File: src/rtl/stream_transpose_pkg.sv
// Shared types and defaults for the ping-pong block transposer.
package stream_transpose_pkg;

   localparam int unsigned N_DEFAULT          = 8;
   localparam int unsigned COEF_WIDTH_DEFAULT = 16;
   localparam int unsigned ID_WIDTH           = 4;
   localparam int unsigned DEST_WIDTH         = 4;
   localparam int unsigned USER_WIDTH         = 4;

   typedef logic [COEF_WIDTH_DEFAULT-1:0] coef_t;
   typedef coef_t [N_DEFAULT-1:0]         row_t;
   typedef row_t [N_DEFAULT-1:0]          block_t;

   // Per-bank state captured with the first row of a block.
   typedef struct packed {
      logic                  mode;
      logic [ID_WIDTH-1:0]   id;
      logic [DEST_WIDTH-1:0] dest;
      logic [USER_WIDTH-1:0] user;
   } bank_meta_t;

endpackage

File: src/rtl/transpose_bank.sv
// One N x N coefficient array: row write port, read port returning row or column b.
module transpose_bank #(
   parameter int unsigned N          = 8,
   parameter int unsigned COEF_WIDTH = 16,
   localparam int unsigned AW        = $clog2(N),
   localparam int unsigned W         = N * COEF_WIDTH
) (
   input  logic          clk,
   input  logic          wr_en,
   input  logic [AW-1:0] wr_row,
   input  logic [W-1:0]  wr_data,
   input  logic [AW-1:0] rd_beat,
   input  logic          rd_col,
   output logic [W-1:0]  rd_data
);

   logic [W-1:0] mem [N];

   // Storage is deliberately not reset; the full flags gate every read.
   always_ff @(posedge clk) begin
      if (wr_en) begin
         mem[wr_row] <= wr_data;
      end
   end

   always_comb begin
      rd_data = '0;
      if (rd_col) begin
         for (int r = 0; r < N; r++) begin
            rd_data[r*COEF_WIDTH +: COEF_WIDTH] = mem[r][rd_beat*COEF_WIDTH +: COEF_WIDTH];
         end
      end else begin
         rd_data = mem[rd_beat];
      end
   end

endmodule

File: src/rtl/stream_transpose_pp.sv
// Streaming N x N block transposer with two ping-pong banks between row and column passes.
module stream_transpose_pp
   import stream_transpose_pkg::*;
#(
   parameter int unsigned N          = N_DEFAULT,
   parameter int unsigned COEF_WIDTH = COEF_WIDTH_DEFAULT,
   localparam int unsigned W         = N * COEF_WIDTH,
   localparam int unsigned KW        = W / 8,
   localparam int unsigned AW        = $clog2(N)
) (
   input  logic                  aclk,
   input  logic                  areset,
   input  logic                  transpose_en,
   output logic                  err_o,
   // row input
   input  logic                  in_t_valid,
   output logic                  in_t_ready,
   input  logic [W-1:0]          in_t_data,
   input  logic                  in_t_last,
   input  logic [KW-1:0]         in_t_keep,
   input  logic [KW-1:0]         in_t_strb,
   input  logic [ID_WIDTH-1:0]   in_t_id,
   input  logic [DEST_WIDTH-1:0] in_t_dest,
   input  logic [USER_WIDTH-1:0] in_t_user,
   // column / row output
   output logic                  out_t_valid,
   input  logic                  out_t_ready,
   output logic [W-1:0]          out_t_data,
   output logic                  out_t_last,
   output logic [KW-1:0]         out_t_keep,
   output logic [KW-1:0]         out_t_strb,
   output logic [ID_WIDTH-1:0]   out_t_id,
   output logic [DEST_WIDTH-1:0] out_t_dest,
   output logic [USER_WIDTH-1:0] out_t_user
);

   logic [1:0]          full_q, full_d;
   logic                wr_sel_q, wr_sel_d;
   logic                rd_sel_q, rd_sel_d;
   logic [AW-1:0]       wr_row_q, wr_row_d;
   logic [AW-1:0]       rd_beat_q, rd_beat_d;
   logic                err_q, err_d;
   bank_meta_t [1:0]    meta_q, meta_d;

   logic                accept, out_hs, wr_last, rd_last;
   logic [W-1:0]        bank_rd [2];

   logic                unused_in;
   assign unused_in = ^{in_t_keep, in_t_strb};

   assign in_t_ready  = !full_q[wr_sel_q];
   assign accept      = in_t_valid && in_t_ready;
   assign out_t_valid = full_q[rd_sel_q];
   assign out_hs      = out_t_valid && out_t_ready;
   assign wr_last     = (wr_row_q == AW'(N - 1));
   assign rd_last     = (rd_beat_q == AW'(N - 1));

   always_comb begin
      full_d    = full_q;
      wr_sel_d  = wr_sel_q;
      rd_sel_d  = rd_sel_q;
      wr_row_d  = wr_row_q;
      rd_beat_d = rd_beat_q;
      err_d     = err_q;
      meta_d    = meta_q;

      if (accept) begin
         if (wr_row_q == '0) begin
            meta_d[wr_sel_q] = '{mode: transpose_en, id: in_t_id, dest: in_t_dest,
                                 user: in_t_user};
         end
         // Framing is by beat count; a misplaced t_last only flags the error.
         if (in_t_last != wr_last) begin
            err_d = 1'b1;
         end
         // N is a power of two, so the increment wraps to 0 after row N-1.
         wr_row_d = wr_row_q + 1'b1;
         if (wr_last) begin
            full_d[wr_sel_q] = 1'b1;
            wr_sel_d         = ~wr_sel_q;
         end
      end

      // Write and read of the same bank never coincide: one needs it empty, the other full.
      if (out_hs) begin
         rd_beat_d = rd_beat_q + 1'b1;
         if (rd_last) begin
            full_d[rd_sel_q] = 1'b0;
            rd_sel_d         = ~rd_sel_q;
         end
      end
   end

   always_ff @(posedge aclk) begin
      if (areset) begin
         full_q    <= '0;
         wr_sel_q  <= 1'b0;
         rd_sel_q  <= 1'b0;
         wr_row_q  <= '0;
         rd_beat_q <= '0;
         err_q     <= 1'b0;
      end else begin
         full_q    <= full_d;
         wr_sel_q  <= wr_sel_d;
         rd_sel_q  <= rd_sel_d;
         wr_row_q  <= wr_row_d;
         rd_beat_q <= rd_beat_d;
         err_q     <= err_d;
      end
   end

   always_ff @(posedge aclk) begin
      meta_q <= meta_d;
   end

   for (genvar i = 0; i < 2; i++) begin : g_bank
      transpose_bank #(
         .N          (N),
         .COEF_WIDTH (COEF_WIDTH)
      ) u_bank (
         .clk     (aclk),
         .wr_en   (accept && (wr_sel_q == 1'(i))),
         .wr_row  (wr_row_q),
         .wr_data (in_t_data),
         .rd_beat (rd_beat_q),
         .rd_col  (meta_q[i].mode),
         .rd_data (bank_rd[i])
      );
   end

   assign out_t_data = bank_rd[rd_sel_q];
   assign out_t_last = rd_last;
   assign out_t_keep = '1;
   assign out_t_strb = '1;
   assign out_t_id   = meta_q[rd_sel_q].id;
   assign out_t_dest = meta_q[rd_sel_q].dest;
   assign out_t_user = meta_q[rd_sel_q].user;
   assign err_o      = err_q;

endmodule

File: config.mk
export PLATFORM = ihp-sg13g2
export DESIGN_NAME = stream_transpose_pp
export DESIGN_NICKNAME = d
export VERILOG_FILES = /design/src/rtl/stream_transpose_pkg.sv /design/src/rtl/transpose_bank.sv /design/src/rtl/stream_transpose_pp.sv
export SDC_FILE = /design/constraint.sdc
export NUM_CORES = 2
export LEC_CHECK = 0
export BUFFER_PORTS_ARGS = -buffer_cell sg13g2_buf_2
export CAP_MARGIN = 5
export CORE_MARGIN = 20
export CORE_UTILIZATION = 25
export CTS_CLUSTER_SIZE = 5
export DETAILED_ROUTE_END_ITERATION = 12
export PLACE_DENSITY = 0.47
export SYNTH_ARGS = -nofsm -noshare
export SYNTH_HDL_FRONTEND = slang
export SYNTH_SLANG_ARGS = --single-unit
File: constraint.sdc
create_clock -name aclk -period 1.6 [get_ports aclk]
set_input_delay 0.48 -clock aclk [delete_from_list [all_inputs] [get_ports aclk]]
set_output_delay 0.48 -clock aclk [all_outputs]
set_load 0.05 [all_outputs]
### Word-level counts from Yosys, hierarchy flattened

Memory sizes are Yosys's and may differ from the RTL's. A register that Yosys moved wholly into a read port is not among the register bits.
Index checks and enable logic that the tools add are counted.

* memory bits (writable): 2048
* memories kept: 2
* register bits after elaboration: 37

Memory list
* g_bank[0].u_bank.mem: depth 8, bits a word 128, rd ports 9, clocked after Yosys merged registers in 1, wr ports 1, line transpose_bank.sv:17 `logic [W-1:0] mem [N];`
* g_bank[1].u_bank.mem: depth 8, bits a word 128, rd ports 9, clocked after Yosys merged registers in 1, wr ports 1, line transpose_bank.sv:17

* multiplexer cells: 30
* bitwise operators: 6
* shift-type cells: 16
* equal/unequal tests: 3
* add/subtract/negate cells: 2
* reduce and logical (&&, ||, !) cells: 12
* order comparisons: 5

Operators by type and width (count)
* $shiftx 128x8->16: 16
* $mux 128: 5
* $bwmux 26: 1
* $mux 12: 2
* $demux 13 s1: 1
* $mux 13: 1
* $mux 3: 4
* $mux 1: 10
* $mux 2: 4
* $reduce_and 2->1: 4
* $add 3x1->3 const B: 2
* $eq 3x3->1 const B: 2
* $logic_and 1x1->1: 6
* $lt 1x2->1 const B: 2
* $logic_not 3->1: 1
* $and 2x2->2: 1
* $demux 1 s1: 2
* $ge 1x1->1 const B: 2
* $ge 2x2->1 const B: 1
* $not 1->1: 2
* $not 1->2: 1
* $not 2->2: 1
* $or 2x2->2: 1
* $logic_not 1->1: 1
* $ne 1x1->1: 1

### Depth between registers and ports, before layout

* depth in word-level cells: 10
* mapped depth: 9
* gate-level depth less buffers: 4

### Modules after synthesis

A second synthesis with hierarchy kept.

* cells, all modules: 7135
* area total of the unflattened synthesis: 207858.9 µm²

Modules (own cells, without submodules)
* transpose_bank (g_bank[0].u_bank): cells an instance 3458, sequential area each 50164.5 µm², times used 1, area an instance 101284.7 µm²
* transpose_bank (g_bank[1].u_bank): cells an instance 3356, sequential area each 50164.5 µm², times used 1, area an instance 100559.5 µm²
* stream_transpose_pp: cells an instance 321, sequential area each 1812.6 µm², times used 1, area an instance 6014.7 µm²

### Worst setup path before layout

Ideal clock, no wire load.

* path kind: register -> output
* start point: reg with a tool-made name
* end point: out out_t_data[38]
* slack: -0.344 ns
* cell stages (with the launch flop): 8
* data arrival time: 1.464 ns
* buffers on the path: 4
* cell sequence: dfrbpq_1 -> buf_2 -> buf_8 -> buf_4 -> buf_2 -> mux4_1 -> a22oi_1 -> nand4_1

RTL lines
* end: declaration: line stream_transpose_pp.sv:28 `output logic [W-1:0] out_t_data,`

### Worst setup path after layout

* start point: reg rd_beat_q[0]
* end point: out out_t_data[69]

* longest elaborated chain between the ends: 5
* elaborated cells on any way between the ends: 7
* classes of those cells: shift (2); mux (5)

Ends and longest elaborated chain
* start: declaration: line stream_transpose_pp.sv:41 `logic [AW-1:0] rd_beat_q, rd_beat_d;`
* start signal: assignment: line stream_transpose_pp.sv:107 `rd_beat_q <= rd_beat_d;`
* $shiftx 128x8->16: line transpose_bank.sv:30 `rd_data[r*COEF_WIDTH +: COEF_WIDTH] = mem[r][rd_beat*COEF_WIDTH +: COEF_WIDTH];`
* $mux 128: line transpose_bank.sv:28 `if (rd_col) begin`
* $mux 128 (implied by the code) (*) (3 in a row): line stream_transpose_pp.sv:131 `assign out_t_data = bank_rd[rd_sel_q];`

Mark *: on every way between the ends. The rest lies on a longest branch, timed or not. The select of a mux whose other input is x is not followed.

==> impl_metrics.env <==
export IMPL_critPathMaxStageDelay_ns=1.06
export IMPL_slew_violations=0
export IMPL_tapCellCount=0
export IMPL_cts_buffers=487
export IMPL_track_usage_pct=9.23
export IMPL_ioPinCount=354
export IMPL_highest_layer="Metal5"
export IMPL_antenna_found_initial=76
export IMPL_routedWlPerCell_um=53.3
export IMPL_status="finished with violations"
export IMPL_worst_setup_path_end_kind="output port"
export IMPL_cts_tree="done"
export IMPL_ys_flop_type="dfrbpq_1"
export IMPL_synth_area_um2=206000
export IMPL_cts_root_buf="buf_16"
export IMPL_ys_ff_latch=2088
export IMPL_ys_types=34
export IMPL_final_layout_size_suffix_gt1_share_pct=18.9
export IMPL_violations="max-fanout violations, negative setup slack"
export IMPL_metal2_length_mm=320
export IMPL_grt_overflow=0
export IMPL_cts_clk_slew_worst_paths_ns=0.02
export IMPL_hold_viol=0
export IMPL_ys_seq_area_share_pct=49.7
export IMPL_crit_type="reg -> out"
export IMPL_max_freq_mhz=303
export IMPL_cts_path_max_buffers=4
export IMPL_hpwl_mm=533
export IMPL_reg2reg_depth=8
export IMPL_die_width_um=947
export IMPL_max_vdd_ir_drop_v=0.0174
export IMPL_period_needed_ns=3.30
export IMPL_hp_class="in -> reg"
export IMPL_holdPathStages=2
export IMPL_fp_dieH_um=947
export IMPL_port_buffers=289
export IMPL_worstSkewPairLatency_ns=0.53
export IMPL_place_inst=11700
export IMPL_setup_tns_ns=-177.31
export IMPL_skew_ns=0.0199
export IMPL_grt_pass1_wl_mm=894
export IMPL_cp_required_ns=1.12
export IMPL_grt_pass1_vias=86700
export IMPL_drtAntennaViolNets=0
export IMPL_htree_levels=6
export IMPL_rsz0062_at_grt="true"
export IMPL_dr_pass1_iters=5
export IMPL_fin_cells=12500
export IMPL_setup_violations=232
export IMPL_totalWireLength_mm=667
export IMPL_yosys_warnings=1
export IMPL_setup_slack_ns=-1.70
export IMPL_drv_cap=0
export IMPL_drv_fanout=4
export IMPL_path_buf_inv=5
export IMPL_critPathTopFamily="simple AND/OR/NAND/NOR gates"
export IMPL_cp_max_fo=8
export IMPL_avgSynthCellArea_um2=25.6
export IMPL_arrival_ns=2.82
export IMPL_drt_iter0_markers=3940
export IMPL_core_um2=819000
export IMPL_final_nets=12600
export IMPL_leakage_nw=36300
export IMPL_path_depth=8
export IMPL_clkSinkCount=2088
export IMPL_fin_crit_sh_pct=207
export IMPL_startpoint_type="flip-flop"
export IMPL_vias=80000
export IMPL_cp_common_cell="buf_16"
export IMPL_slowest_stage="nand4_1"
export IMPL_power_density_nw_per_um2=605
export IMPL_die_area_um2=897000
export IMPL_area_growth_pct=36.0
export IMPL_vias_per_cell=6.39
export IMPL_critical_path_cell_chain="buf_16 > buf_16 > buf_8 > mux4_1 > a22oi_1 > nand4_1 > buf_4 > buf_16"
export IMPL_grt_max_degree=17
export IMPL_synth_cells=8049
export IMPL_place_congestion=0.498
export IMPL_rows=239
export IMPL_post_route_drc_count=0
export IMPL_routed_wl_metal4_mm=13.9
export IMPL_start_util_pct=25.1
export IMPL_finalHoldWorstSlack_ns=0.196
export IMPL_max_slew_margin_pct=47.5
export IMPL_wl_metal3_mm=333
export IMPL_worst_pin_slew_ns=1.32
==> registers in the layout, indices dropped and copies added (netlist names), named ones only <==
register	count
err_o	1
full_q	2
g_bank.u_bank.mem	2048
meta_q	26
rd_beat_q	3
rd_sel_q	1
wr_row_q	3
wr_sel_q	1
==> layout make-up <==
class | instances | area, um^2
flip-flops and latches | 2088 | 102000
diodes | 25 | 136
multi-input cells | 4978 | 91000
fillers | 50200 | 539000
clock buffers | 523 | 23500
clock inverters | 1 | 7.26
tie cells | 2120 | 15400
inverters | 5 | 29.0
repair buffers | 2776 | 47400
==> stage by stage <==
step	setup WS (ns)	util [%]	total power, mW	area (um^2)
5_1_grt	-2.16	34.1	174	280000
6_report	-1.70	34.2	169	280000
2_1_floorplan	-0.177	-	91.1	224000
4_1_cts	-2.07	33.7	169	276000
3_3_place_gp	-1.60	29.8	101	244000
3_5_place_dp	-1.56	29.8	101	244000
==> timing repair <==
action	in CTS	in global routing
setup buffers	177	133
hold buffers	28	12
endpoints found under the hold margin	46	21
resized for setup	674	320
gates cloned	0	0
pin swaps	295	195
endpoints found under the setup margin	284	717
==> worst paths after layout <==
| kind | startpoint | slack (ns) | end |
|---|---|---|---|
| hold / removal | in_t_data[57] | 0.20 | g_bank[0].u_bank.mem[1][57] |
| hold reg to reg | err_o | 0.29 | err_o |
| setup / recovery | rd_beat_q[0] | -1.70 | out_t_data[69] |
| setup reg to reg | wr_sel_q | -0.32 | g_bank[0].u_bank.mem[0][33] |
==> kinds of logic after synthesis <==
kind of cell           count (synthesis)  synth area share, %
flip-flops                          2088                 49.7
buffers and inverters                982                 6.28
multiplexers                        3492                 37.0
XOR/XNOR                               8               0.0565
AND/OR/NAND/NOR                      964                 4.34
AO/OA/AOI/OAI                        514                 2.55
other                                  1              0.00353
==> layer usage <==
metal	vias to the layer above	track usage (%)
Metal2	38600	19.9
Metal4	123	0.384
Metal1	39500	-
Metal5	-	0.113
Metal3	1672	16.7
==> layout by cell type (no fill, tap or decap), types with 190 or more instances in the layout <==
cell      synthesis  routed
buf_4           233     288
o21ai_1         190     190
a22oi_1         322     322
buf_16           31     925
buf_2           225     483
dfrbpq_1       2088    2081
buf_1           334    1051
mux4_1          644     644
nor2_1          592     487
mux2_1         2848    2844
buf_8           154     512
tiehi             1    2120
==> power breakdown <==
part           internal (mW)  switching, mW
sequential              78.3           3.07
combinational           10.7           9.99
clock                   46.7           20.5
==> synth_stat cells (5+ instances only) <==
| cell type | number | share of area, % |
|---|---|---|
| nor2b_1 | 5 | 0.022 |
| buf_8 | 154 | 1.8 |
| mux2_1 | 2848 | 25 |
| nand2_1 | 6 | 0.021 |
| nor2_1 | 592 | 2.1 |
| buf_16 | 31 | 0.68 |
| o21ai_1 | 190 | 0.84 |
| or4_1 | 172 | 1.2 |
| mux4_1 | 644 | 12 |
| and2_1 | 5 | 0.022 |
| a22oi_1 | 322 | 1.7 |
| nor4_1 | 26 | 0.14 |
| nand3_1 | 6 | 0.026 |
| nand4_1 | 124 | 0.66 |
| buf_1 | 334 | 1.2 |
| nor3_1 | 5 | 0.022 |
| buf_2 | 225 | 0.99 |
| dfrbpq_1 | 2088 | 50 |
| nand2b_1 | 8 | 0.035 |
| buf_4 | 233 | 1.6 |
Note: power is estimated with default switching activity, not from simulation.
